### src/rtl/av_io_pkg.sv
// Shared defaults and elaboration-time helpers for the board I/O sampling blocks.
package av_io_pkg;

    localparam int SAMPLE_PERIOD_DEFAULT = 65536;
    localparam int DEBOUNCE_N_DEFAULT    = 4;
    localparam int TS_W_DEFAULT          = 32;

    // Bits needed to hold values 0..value-1; never less than one so counters stay declarable.
    function automatic int clog2(input int value);
        int w;
        int v;
        w = 0;
        v = value - 1;
        while (v > 0) begin
            w++;
            v = v >> 1;
        end
        return (w < 1) ? 1 : w;
    endfunction

endpackage

### src/rtl/debounce_channel.sv
// One input bit: 2-FF synchroniser, tick-gated debounce counter, level register and edge pulses.
module debounce_channel
    import av_io_pkg::*;
#(
    parameter int   DEBOUNCE_N  = DEBOUNCE_N_DEFAULT,
    parameter logic RESET_LEVEL = 1'b0
) (
    input  logic ps_clko,
    input  logic ps_rstno,
    input  logic in_raw,
    input  logic tick,
    output logic level_o,
    output logic rise_o,
    output logic fall_o
);

    localparam int                CNT_W    = clog2(DEBOUNCE_N + 1);
    localparam logic [CNT_W-1:0]  CNT_LAST = CNT_W'(DEBOUNCE_N - 1);

    logic             sync_p0;
    logic             sync_p1;
    logic             level_q;
    logic [CNT_W-1:0] cnt_q;
    logic             rise_q;
    logic             fall_q;

    // Stage p0/p1: metastability filter, then debounce evaluated on the sampled value.
    always_ff @(posedge ps_clko) begin
        if (!ps_rstno) begin
            sync_p0 <= RESET_LEVEL;
            sync_p1 <= RESET_LEVEL;
            level_q <= RESET_LEVEL;
            cnt_q   <= '0;
            rise_q  <= 1'b0;
            fall_q  <= 1'b0;
        end else begin
            sync_p0 <= in_raw;
            sync_p1 <= sync_p0;
            rise_q  <= 1'b0;
            fall_q  <= 1'b0;
            if (tick) begin
                if (sync_p1 == level_q) begin
                    cnt_q <= '0;
                end else if (cnt_q == CNT_LAST) begin
                    // Enough consecutive disagreeing samples: commit the new level.
                    level_q <= sync_p1;
                    cnt_q   <= '0;
                    rise_q  <= sync_p1;
                    fall_q  <= ~sync_p1;
                end else begin
                    cnt_q <= cnt_q + 1'b1;
                end
            end
        end
    end

    assign level_o = level_q;
    assign rise_o  = rise_q;
    assign fall_o  = fall_q;

endmodule

### src/rtl/debounced_input_sampler.sv
// Multi-channel debounced input sampler with sticky, timestamped event latch for the PS GPIO.
module debounced_input_sampler
    import av_io_pkg::*;
#(
    parameter int   NUM_CH        = 8,
    parameter int   SAMPLE_PERIOD = SAMPLE_PERIOD_DEFAULT,
    parameter int   DEBOUNCE_N    = DEBOUNCE_N_DEFAULT,
    parameter int   TS_W          = TS_W_DEFAULT,
    parameter logic RESET_LEVEL   = 1'b0
) (
    input  logic              ps_clko,
    input  logic              ps_rstno,
    input  logic [NUM_CH-1:0] in_raw,
    output logic [NUM_CH-1:0] level_o,
    output logic [NUM_CH-1:0] rise_o,
    output logic [NUM_CH-1:0] fall_o,
    output logic [NUM_CH-1:0] evt_flags_o,
    output logic              evt_valid_o,
    output logic [TS_W-1:0]   evt_ts_o,
    input  logic              evt_ack_i,
    output logic [TS_W-1:0]   ts_o
);

    localparam int               TICK_W    = clog2(SAMPLE_PERIOD);
    localparam logic [TICK_W-1:0] TICK_LAST = TICK_W'(SAMPLE_PERIOD - 1);

    logic [TICK_W-1:0] tick_cnt_q;
    logic              tick;
    logic [TS_W-1:0]   ts_q;
    logic [NUM_CH-1:0] edge_vec;
    logic              any_edge;
    logic [NUM_CH-1:0] flags_q;
    logic              evt_valid;
    logic [TS_W-1:0]   evt_ts_q;

    assign tick = (tick_cnt_q == TICK_LAST);

    always_ff @(posedge ps_clko) begin
        if (!ps_rstno) begin
            tick_cnt_q <= '0;
            ts_q       <= '0;
        end else begin
            tick_cnt_q <= tick ? '0 : tick_cnt_q + 1'b1;
            ts_q       <= ts_q + 1'b1;
        end
    end

    for (genvar i = 0; i < NUM_CH; i++) begin : g_ch
        debounce_channel #(
            .DEBOUNCE_N  (DEBOUNCE_N),
            .RESET_LEVEL (RESET_LEVEL)
        ) u_ch (
            .ps_clko  (ps_clko),
            .ps_rstno (ps_rstno),
            .in_raw   (in_raw[i]),
            .tick     (tick),
            .level_o  (level_o[i]),
            .rise_o   (rise_o[i]),
            .fall_o   (fall_o[i])
        );
    end

    assign edge_vec  = rise_o | fall_o;
    assign any_edge  = |edge_vec;
    assign evt_valid = |flags_q;

    // Stage p2: sticky event latch; an edge arriving with the ack starts a fresh event.
    always_ff @(posedge ps_clko) begin
        if (!ps_rstno) begin
            flags_q  <= '0;
            evt_ts_q <= '0;
        end else begin
            if (evt_ack_i && evt_valid) begin
                flags_q <= edge_vec;
            end else begin
                flags_q <= flags_q | edge_vec;
            end
            if (any_edge && (!evt_valid || evt_ack_i)) begin
                evt_ts_q <= ts_q;
            end
        end
    end

    assign evt_flags_o = flags_q;
    assign evt_valid_o = evt_valid;
    assign evt_ts_o    = evt_ts_q;
    assign ts_o        = ts_q;

endmodule

### config.mk
export PLATFORM = asap7
export DESIGN_NAME = debounced_input_sampler
export DESIGN_NICKNAME = d
export VERILOG_FILES = /design/src/rtl/av_io_pkg.sv /design/src/rtl/debounce_channel.sv /design/src/rtl/debounced_input_sampler.sv
export SDC_FILE = /design/constraint.sdc
export NUM_CORES = 1
export LEC_CHECK = 0
export BUFFER_PORTS_ARGS = -buffer_cell BUFx4_ASAP7_75t_R
export CAP_MARGIN = 20
export CORE_UTILIZATION = 57
export CORNER = TC
export DETAILED_ROUTE_END_ITERATION = 10
export PLACE_DENSITY_LB_ADDON = 0.15
export SYNTH_ARGS = -nofsm -noshare
export SYNTH_HDL_FRONTEND = slang
export SYNTH_HIERARCHICAL = 1
export SYNTH_MINIMUM_KEEP_SIZE = 0
export SYNTH_SLANG_ARGS = --single-unit
export TNS_END_PERCENT = 20
### constraint.sdc
# times in ps, capacitances in fF
create_clock -name ps_clko -period 580 [get_ports ps_clko]
set_input_delay 116 -clock ps_clko [delete_from_list [all_inputs] [get_ports ps_clko]]
set_output_delay 116 -clock ps_clko [all_outputs]
set_load 0.5 [all_outputs]
After elaboration in Yosys (flattened, before gate mapping). Index checks and enable logic that the tools add are counted.

Add/subtract/negate cells: 10. Eq/ne operators: 17. Muxes and demuxes: 17. Bitwise logic cells: 28. Reductions and logical operators: 23.

Operators with widths (count): 3-bit 2-to-1 mux (16); 32-bit by 1-bit adder with 32-bit output, second input constant (1); 4-bit OR reduction (8); 1-bit inverter (26); 3-bit by 1-bit adder with 3-bit output, second input constant (8); 3-bit by 2-bit == test with 1-bit output, second input constant (8); 3-bit AND reduction (8); 16-bit by 1-bit adder with 16-bit output, second input constant (1); 16-bit == test, second input constant (1); 8-bit bitwise OR (2); 8-bit OR reduction (2); 1-bit == test (8); 8-bit 2-to-1 mux (1); 1-bit logical AND (2); 2-bit OR reduction (1); 1-bit logical NOT (1); 1-bit logical OR (1).

Bits in registers: 152. Bits of input ports: 11. Output and inout bits: 97. Logic and storage cells: 147.

Longest topological paths before layout. Gate-level depths: netlist (run 1).

Word-level depth: 4. Depth in mapped cells: 7. Mapped depth without buffers: 7.

By module. The synthesis (run 1) kept the hierarchy.

By module, submodules not included: debounced_input_sampler (instances 1, cells each 423, area an instance 54.398 sq um, sequential area each 25.661 sq um); debounce_channel (instances 8, cells each 31, area an instance 4.359 sq um, sequential area each 2.333 sq um).

Worst setup path after synthesis (run 1). No wires, ideal clock.

Path type: register to register. From: register tick_cnt_q[0]. To: register g_ch[0].u_ch.level_q. Library setup time: 6.8 ps. Arrival time: 438.6 ps. Required time: 573.2 ps. Setup slack: 134.6 ps. Cell stages (with the launch flop): 8. Buffers on the path: 0. Period minus slack after synthesis: 445.4 ps. Cell sequence: DFFHQNx1 > OR4x1 > OR3x1 > OR5x1 > INVx1 > INVx2 > OR5x1 > OA211x2.

Word-level cells in the longest chain between the ends: 2.

RTL lines: start: declaration (RTL line debounced_input_sampler.sv:27) `logic [TICK_W-1:0] tick_cnt_q;`; start signal: assignment (RTL line debounced_input_sampler.sv:43) `tick_cnt_q <= tick ? '0 : tick_cnt_q + 1'b1;`; 16-bit == test (RTL line debounced_input_sampler.sv:36) `assign tick = (tick_cnt_q == TICK_LAST);`; named net tick (RTL line debounced_input_sampler.sv:28) `logic tick;`; 3-bit AND reduction (no source line); end signal: assignment (RTL line debounce_channel.sv:46) `level_q <= sync_p1;`; end: declaration (RTL line debounce_channel.sv:22) `logic level_q;`.

The timed path passes the listed nets, and every way through them passes these cells. A chain may end at the register's enable or synchronous reset.

Worst setup path in the final report (run 1).
From: register tick_cnt_q[0]. To: register g_ch[4].u_ch.level_q.

Word-level cells in the longest chain between the ends: 2.

RTL lines (RTL line): 16-bit == test (debounced_input_sampler.sv:36); named net tick (debounced_input_sampler.sv:28); 3-bit AND reduction (no source line); end signal: assignment (debounce_channel.sv:46); end: declaration (debounce_channel.sv:22).

The timed path passes the listed nets, and every way through them passes these cells.

==> results of run 1 <==
==> state kept, by name, indices dropped and copies added (netlist names) <==
| register | count |
|---|---|
| g_ch.u_ch/level_o | 8 |
| tick_cnt_q | 16 |
| g_ch.u_ch/sync_p1 | 8 |
| ts_o | 32 |
| g_ch.u_ch/sync_p0 | 8 |
| g_ch.u_ch/cnt_q | 24 |
| evt_ts_o | 32 |
| g_ch.u_ch/fall_o | 8 |
| g_ch.u_ch/rise_o | 8 |
| evt_flags_o | 8 |
==> worst max-delay path, cell delays in order (launching register included) <==
cell	delay, ps
DFFHQNx1	68
OR4x1	62
OR3x1	50
OR5x1	63
INVx1	14
BUFx3	50
INVx2	25
OR5x1	42
OA211x2	36
==> layer usage <==
metal / part of all wire (%) / track usage [%] / vias to the layer above
M7: 0 / 0 / -
M6: 0 / 0 / 0
M5: 3.1 / 2.97 / 0
M4: 9.3 / 3.34 / 64
M3: 49 / 18.2 / 314
M2: 39 / 19.2 / 3095
M1: - / - / 2416
==> kinds of logic (layout without fill, tap and decap cells) <==
group           Yosys count  after routing
simple gates            257            257
xor+xnor                 26             26
compound gates           84             84
buf+inv                 152            274
flops                   152            152
==> power breakdown <==
group / internal [mW] / total [mW] / switching, mW
registers: 0.314 / 0.316 / 0.00210
logic: 0.00776 / 0.0155 / 0.00766
clock network: 0.170 / 0.284 / 0.113
==> through the flow <==
| step | total power [mW] | instance area, um2 |
|---|---|---|
| after floorplan | 0.337 | 89.3 |
| after global placement | 0.341 | 102 |
| after detailed placement | 0.341 | 102 |
| after CTS | 0.619 | 107 |
| after global routing | 0.628 | 107 |
| final | 0.615 | 107 |
==> final cells by class <==
cell class	count	share of cell area [%]
tap	92	2.51
inverter	132	5.51
clock buffer	28	4.56
multi-input combinational	367	35.1
sequential	152	41.5
timing repair buffer	110	10.6
clock inverter	4	0.300
==> worst max path at each step <==
stage | endpoint
final | g_ch[4].u_ch/level_o$_SDFFE_PN0P_
after floorplan | g_ch[0].u_ch/level_o$_SDFFE_PN0P_
after detailed placement | g_ch[1].u_ch/level_o$_SDFFE_PN0P_
after global routing | g_ch[3].u_ch/level_o$_SDFFE_PN0P_
after CTS | g_ch[1].u_ch/level_o$_SDFFE_PN0P_
after global placement | g_ch[3].u_ch/level_o$_SDFFE_PN0P_
==> placed cells by master (no fill, tap or decap), drive strengths merged <==
master	synthesis	final
OA21	9	9
DFFHQN	152	152
INV	132	136
AO21	3	3
AND4	17	17
OAI21	22	22
XNOR2	12	12
BUF	20	138
NAND2	48	48
AND2	43	43
XOR2	14	14
OR2	11	11
OR3	38	38
AND3	52	52
OA211	44	44
OR5	16	16
AND5	1	1
AO221	1	1
OR4	11	11
OAI22	1	1
NOR2	20	20
AOI21	4	4
==> flow_summary.yaml, run 1 <==
outcome:
  outcome: "finished clean"
clocking:
  clk_pin_slew_ps: 15
  hold_buffers: 0
  cts_setup_buffers: 0
  clock_sinks: 152
  cts_max_path_buffers: 2
  ctsResizeCount: 0
  h-tree-depth: 4
  cts_tree: "done"
  cts_buffers: 17
  clk_latency_ps: 84
  root_buffer: "BUFx4"
layout:
  fin_util_pct: 69.0
  diodes: 0
  seqCellArea_um2: 44.3
  area_growth_pct: 19.7
  multiInputGateArea_um2: 37.5
  fin_nets: 791
  num-fill-cells: 782
  drive_gt1_share_pct: 37.7
  fin_cells: 885
sta:
  post-route-min-period_ps: 427
  tns_ps: 0
  timing_hold_violations_final: 0
  max_slew_margin_pct: 13.3
  setup_viol: 0
  worst_pin_slew_ps: 277
  drv_slew: 0
  skew_ps: 5.38
  finalCritPeriodShare_pct: 73.6
  fmax_mhz: 2340
  whs_ps: 57.4
  rsz0062_at_grt: "false"
  fin_ws_ps: 153
logic_synthesis:
  synth_cell_types: 27
  synth_comb_area_leader: "simple AND/OR/NAND/NOR gates"
  synth-xor-area-share_pct: 4.69
  synthAdderAreaFrac_pct: 0
  synth-simple-area-share_pct: 26.5
  yosys.area.top_type: "DFFHQNx1"
  synth_nets: 682
  seq_area_frac_synth_pct: 49.6
  ys.flop_type: "DFFHQNx1"
  yosys.area.top_type_share_pct: 49.6
  yosysWarningCount: 40
  synth_compound_area_share_pct: 10.8
  ys_seq_elements: 152
  synth.most_common_cell: "DFFHQNx1"
  syn_inst: 671
  synth_common_cells: "DFFHQNx1 (152), INVx1 (124), AND3x1 (51)"
  yosys-top-cells-area: "DFFHQNx1 (50%), INVx1 (6.1%), OA211x2 (5.7%), AND3x1 (5.0%), NAND2x1 (4.7%)"
  syn_area_per_cell_um2: 0.133
  netlist_area_um2: 89.3
  async_flop_share_pct: 0
hold_path:
  hold_path.startpoint: "ts_o[29]$_SDFF_PN0_"
  whs_endpoint: "ts_o[29]$_SDFF_PN0_"
  hp-class: "reg2reg"
  whs_path_depth: 1
critical_path:
  setup.worst_path.start: "tick_cnt_q[0]$_SDFF_PP0_"
  critPathArrivalTime_ps: 503
  crit_type: "reg2reg"
  reg2reg_depth: 8
  r2r_start: "tick_cnt_q[0]$_SDFF_PP0_"
  worstPathRequired_ps: 656
  critPathLaunchType: "flop"
  r2r_slack_ps: 153
  cp_max_fo: 24
  r2r_end: "g_ch[4].u_ch/level_o$_SDFFE_PN0P_"
  critPathCaptureType: "flop"
detailed_routing:
  ant_nets: 0
  vias: 5889
  vias_per_cell: 6.65
  wl_m2_um: 581
  drt_iter0_markers: 138
  drt-wirelength-per-cell_um: 1.70
  drtPass1Iterations: 4
  post-route-drc-count: 0
  postRouteWirelength_um: 1500
  wl_m4_um: 140
  route.m3.wl_um: 734
grt:
  grt_first_pass_wirelength_um: 2490
  grt_overflow_total: 0
  gr-usage-all-layers_pct: 8.96
  grt_pass1_vias: 5692
  grt_max_degree: 108
floorplanning:
  design.portCount: 108
  initial_core_util_pct: 57.6
  dieArea_um2: 211
  core_um2: 155
  std_cell_rows: 46
  fp.dieH_um: 14.5
  die_w_um: 14.5
placement:
  dp_hpwl_um: 1100
  portBuffers: 107
  gp_congestion: 0.548
  dp_cells: 853
  pre_cts_ws_ps: 160
power_and_ir_drop:
  p_per_area_mw_per_mm2: 5760
  ir_worst_vdd_v: 0.00208
  p_leak_nw: 115
run:
  cap_violations: 0
No activity file was read; power rests on OpenSTA's default activity.
==> inputs of run 2 (changes only) <==
--- a/config.mk
+++ b/config.mk
@@ -5,9 +5,10 @@
 export SDC_FILE = /design/constraint.sdc
 export NUM_CORES = 1
 export LEC_CHECK = 0
+export ABC_AREA = 1
 export BUFFER_PORTS_ARGS = -buffer_cell BUFx4_ASAP7_75t_R
 export CAP_MARGIN = 20
-export CORE_UTILIZATION = 57
+export CORE_UTILIZATION = 59
 export CORNER = TC
 export DETAILED_ROUTE_END_ITERATION = 10
 export PLACE_DENSITY_LB_ADDON = 0.15
==> constraint.sdc (replaced) <==
# times in ps, capacitances in fF
create_clock -name ps_clko -period 410 [get_ports ps_clko]
set_input_delay 82 -clock ps_clko [delete_from_list [all_inputs] [get_ports ps_clko]]
set_output_delay 82 -clock ps_clko [all_outputs]
set_load 0.5 [all_outputs]
==> flow_summary.yaml, run 2 <==
outcome:
  outcome: "finished clean"
logic_synthesis:
  seq_area_frac_synth_pct: 39.7
  synth_cell_types: 29
  async_flop_share_pct: 0
  yosysWarningCount: 40
  ys_seq_elements: 152
  yosys-top-cells-area: "DFFHQNx1 (40%), NOR2x1 (12%), OAI21x1 (6.6%), AOI21x1 (5.5%), NAND3x1 (5.5%)"
  yosys.area.top_type_share_pct: 39.7
  ys.flop_type: "DFFHQNx1"
  yosys.area.top_type: "DFFHQNx1"
  synth_nets: 878
  syn_inst: 867
  syn_area_per_cell_um2: 0.129
  netlist_area_um2: 112
  synth.most_common_cell: "DFFHQNx1"
  synth_common_cells: "DFFHQNx1 (152), NOR2x1 (149), INVx1 (131)"
clocking:
  clk_pin_slew_ps: 16
  root_buffer: "BUFx4"
  cts_tree: "done"
  cts_setup_buffers: 0
  ctsResizeCount: 0
  clk_latency_ps: 84
  cts_max_path_buffers: 2
  clock_sinks: 152
  h-tree-depth: 4
  cts_buffers: 17
  hold_buffers: 0
sta:
  setup_viol: 0
  whs_ps: 23.9
  finalCritPeriodShare_pct: 84.2
  worst_pin_slew_ps: 169
  rsz0062_at_grt: "false"
  fmax_mhz: 2900
  skew_ps: 5.61
  post-route-min-period_ps: 345
  drv_slew: 0
  tns_ps: 0
  max_slew_margin_pct: 47.3
  timing_hold_violations_final: 0
critical_path:
  worstPathRequired_ps: 487
  critPathLaunchType: "flop"
  critPathCaptureType: "flop"
  r2r_start: "tick_cnt_q[0]$_SDFF_PP0_"
  crit_type: "reg2reg"
  setup.worst_path.start: "tick_cnt_q[0]$_SDFF_PP0_"
  critPathArrivalTime_ps: 422
  cp_max_fo: 15
layout:
  area_growth_pct: 17.3
  layout_common_cells: "DFFHQNx1 (152), NOR2x1 (149), INVx1 (130)"
  diodes: 0
  final_common_cell: "DFFHQNx1"
  drive_gt1_share_pct: 27.7
  fin_nets: 992
grt:
  gr-usage-all-layers_pct: 9.52
  grt_first_pass_wirelength_um: 3070
  grt_pass1_vias: 6679
  grt_overflow_total: 0
  grt_max_degree: 56
floorplanning:
  initial_core_util_pct: 60.3
  std_cell_rows: 50
  die_w_um: 15.8
  fp.dieH_um: 15.8
  core_um2: 185
  dieArea_um2: 248
  design.portCount: 108
detailed_routing:
  drtPass1Iterations: 4
  post-route-drc-count: 0
  ant_nets: 0
  drt-wirelength-per-cell_um: 1.69
  vias: 6973
  postRouteWirelength_um: 1850
  vias_per_cell: 6.38
  drt_iter0_markers: 126
run:
  cap_violations: 0
power_and_ir_drop:
  ir_worst_vdd_v: 0.00462
  p_per_area_mw_per_mm2: 7450
  p_leak_nw: 128
placement:
  dp_hpwl_um: 1370
  gp_congestion: 0.557
  portBuffers: 107
hold_path:
  hp-class: "in2reg"
  hold_path.startpoint: "in_raw[0]"
run 2: logic make-up after synthesis:
| logic type | Yosys count | share of synthesized area [%] |
|---|---|---|
| AO/OA/AOI/OAI | 148 | 14.9 |
| flip-flops | 152 | 39.7 |
| XOR/XNOR | 33 | 4.85 |
| buffers and inverters | 183 | 8.62 |
| AND/OR/NAND/NOR | 351 | 32.0 |
run 2: path summary, 6_finish.rpt:
check	end	slack, ps	cells past startpoint
max	g_ch[2].u_ch/level_o$_SDFFE_PN0P_	65	10
min	g_ch[0].u_ch/sync_p0$_SDFF_PN0_	24	2
max reg2reg	g_ch[2].u_ch/level_o$_SDFFE_PN0P_	65	10
min reg2reg	g_ch[7].u_ch/sync_p1$_SDFF_PN0_	45	1
run 2: metrics by stage:
step	setup WS (ps)	utilization, %	instances	power, mW	area, um2
final	64.8	70.7	1093	0.975	131
after CTS	64.8	70.7	1093	0.979	131
after floorplan	78.7	-	867	0.485	112
after detailed placement	67.1	67.2	1062	0.494	124
after global placement	74.2	67.2	1062	0.494	124
after global routing	52.4	70.7	1093	0.994	131
run 2: cell type report:
class / count / area, um2
Timing Repair Buffer: 117 / 12.0
Sequential cell: 152 / 44.3
Fill cell: 979 / 54.2
Inverter: 161 / 7.55
Clock buffer: 27 / 6.12
Tap cell: 100 / 2.92
Multi-Input combinational cell: 532 / 57.7
Clock inverter: 4 / 0.365
run 2: report_power, final:
part | internal [mW] | switching (mW)
registers | 0.443 | 0.00359
clock network | 0.320 | 0.176
logic | 0.0122 | 0.0204
run 2: critical path, cell delays in order, from the launching register on:
cell and delay, ps:
DFFHQNx1 67, NOR2x2 29, NAND2x2 21, NOR2x2 20
INVx4 12, NOR2x1 42, BUFx3 53, AND2x2 36
NAND2x1 15, AND2x2 26, NOR2x2 11
run 2: per-layer routing:
layer / GRT usage (%) / wire, um / vias up
M7: 0 / 0 / -
M6: 0 / 0 / 0
M5: 2.69 / 56 / 0
M4: 3.00 / 137 / 72
M3: 18.9 / 898 / 269
M2: 21.8 / 754 / 3748
M1: - / - / 2884
==> inputs of run 3 (changes only) <==
--- a/config.mk
+++ b/config.mk
@@ -5,10 +5,10 @@
 export SDC_FILE = /design/constraint.sdc
 export NUM_CORES = 1
 export LEC_CHECK = 0
-export ABC_AREA = 1
+export ABC_AREA = 0
 export BUFFER_PORTS_ARGS = -buffer_cell BUFx4_ASAP7_75t_R
 export CAP_MARGIN = 20
-export CORE_UTILIZATION = 59
+export CORE_UTILIZATION = 52
 export CORNER = TC
 export DETAILED_ROUTE_END_ITERATION = 10
 export PLACE_DENSITY_LB_ADDON = 0.15
==> constraint.sdc (replaced) <==
# times in ps, capacitances in fF
create_clock -name ps_clko -period 310 [get_ports ps_clko]
set_input_delay 62 -clock ps_clko [delete_from_list [all_inputs] [get_ports ps_clko]]
set_output_delay 62 -clock ps_clko [all_outputs]
set_load 0.5 [all_outputs]
==> flow_summary.yaml, run 3 (same netlist as run 1, synthesis figures left out) <==
outcome:
  outcome: "finished, violations left"
  violations: "setup timing"
sta:
  worst_pin_slew_ps: 79.8
  fmax_mhz: 3060
  whs_ps: 5.63
  drv_slew: 0
  rsz0062_at_grt: "true"
  post-route-min-period_ps: 327
  setup_viol: 48
  skew_ps: 5.65
  max_slew_margin_pct: 75.1
  tns_ps: -493
  fin_ws_ps: -16.6
  timing_hold_violations_final: 0
  finalCritPeriodShare_pct: 105
grt:
  gr-usage-all-layers_pct: 8.84
  grt_max_degree: 41
  grt_first_pass_wirelength_um: 2650
  grt_overflow_total: 0
  grt_pass1_vias: 6025
power_and_ir_drop:
  p_leak_nw: 130
  p_switching_uw: 232
  total_power_mw: 1.21
  p_clk_share_pct: 48.4
  p_per_area_mw_per_mm2: 10600
  swShare_pct: 19.1
  ir_worst_vdd_v: 0.00381
  power.internal_uw: 981
  p_seq_share_pct: 48.7
  combPwrFrac_pct: 2.9
placement:
  gp_congestion: 0.543
  portBuffers: 107
  dp_hpwl_um: 1200
hold_path:
  hp-class: "in2reg"
floorplanning:
  design.portCount: 108
  core_um2: 169
  std_cell_rows: 48
  die_w_um: 15.1
  fp.dieH_um: 15.1
  initial_core_util_pct: 52.7
  dieArea_um2: 228
detailed_routing:
  ant_nets: 0
  vias: 6147
  drtPass1Iterations: 3
  drt_iter0_markers: 109
  postRouteWirelength_um: 1620
  vias_per_cell: 6.41
  drt-wirelength-per-cell_um: 1.69
  post-route-drc-count: 0
clocking:
  h-tree-depth: 4
  clk_latency_ps: 84
  cts_tree: "done"
  root_buffer: "BUFx4"
  clk_pin_slew_ps: 15
  cts_buffers: 17
  clock_sinks: 152
  cts_max_path_buffers: 2
critical_path:
  critPathArrivalTime_ps: 402
  critPathCaptureType: "flop"
  crit_type: "reg2reg"
  critPathLaunchType: "flop"
  cp_max_fo: 6
  worstPathRequired_ps: 386
layout:
  area_growth_pct: 28.0
  num-fill-cells: 865
  diodes: 0
  final_common_cell: "DFFHQNx1"
  layout_common_cells: "DFFHQNx1 (152), INVx1 (123), BUFx4 (107)"
  drive_gt1_share_pct: 43.2
  fin_nets: 862
run:
  cap_violations: 0
## run 3: cell count changes in the layout (fill, tap and decap cells not counted), sizes merged, moves of 33 or more
cell / change
AOI21: -49
NAND3: -39
OAI21: -41
NOR2: -147
OA211: +44
AND3: +33
BUF: +64
OR3: +37
## run 3: layout make-up
class | instances | area [um2] | area share [%]
clock buffers | 29 | 5.67 | 4.96
clock inverters | 2 | 0.146 | 0.128
inverters | 132 | 6.08 | 5.32
multi-input cells | 367 | 37.6 | 32.9
flip-flops and latches | 152 | 44.3 | 38.8
well taps | 96 | 2.80 | 2.45
repair buffers | 179 | 17.5 | 15.3
repair inverters | 2 | 0.146 | 0.128
## run 3: worst paths after layout
path,startpoint,to,slack (ps),cells past startpoint
worst max register to register,tick_cnt_q[11]$_SDFF_PP0_,g_ch[5].u_ch/level_o$_SDFFE_PN0P_,-17,7
worst min register to register,ts_o[29]$_SDFF_PN0_,ts_o[29]$_SDFF_PN0_,56,1
worst max-delay path,tick_cnt_q[11]$_SDFF_PP0_,g_ch[5].u_ch/level_o$_SDFFE_PN0P_,-17,7
worst min-delay path,in_raw[7],g_ch[7].u_ch/sync_p0$_SDFF_PN0_,6,2
## run 3: power groups by stage
stage                     registers (mW)  clock network (mW)  logic (mW)
final                              0.590               0.587      0.0353
after global placement             0.608                   0      0.0333
after CTS                          0.590               0.594      0.0343
after detailed placement           0.608                   0      0.0338
after floorplan                    0.609                   0      0.0206
after global routing               0.589               0.611      0.0372
## run 3: stage by stage
stage | instances | util (%) | area, um2 | worst slack (ps)
3_3_place_gp | 913 | 63.2 | 107 | -15.7
2_1_floorplan | 671 | - | 89.4 | -57.5
4_1_cts | 952 | 67.1 | 114 | -20.0
6_report | 959 | 67.5 | 114 | -16.6
5_1_grt | 959 | 67.5 | 114 | -23.8
3_5_place_dp | 913 | 63.2 | 107 | -20.4
## run 3: routing by layer
metal  wire length, um  GRT usage (%)  up-vias
M1                   -              -     2557
M4                 130           3.29       61
M3                 829           18.8      262
M7                   0              0        -
M6                   0              0        0
M5                  47           3.03        0
M2                 617           17.8     3267
## run 3: what timing repair did
item / CTS / global route
setup endpoints to repair: 46 / 50
setup buffers: 6 / 1
resized for setup: 8 / 1
pin swaps: 13 / 4
hold endpoints to repair: 0 / 6
hold buffers: 0 / 6
gates cloned: 2 / 0
## run 3: critical path, stage by stage (launching register included)
cell	delay, ps
DFFHQNx1	53
OR5x1	49
OR3x1	31
OR5x2	67
INVx5	27
INVx3	12
OR5x1	37
OA211x2	36
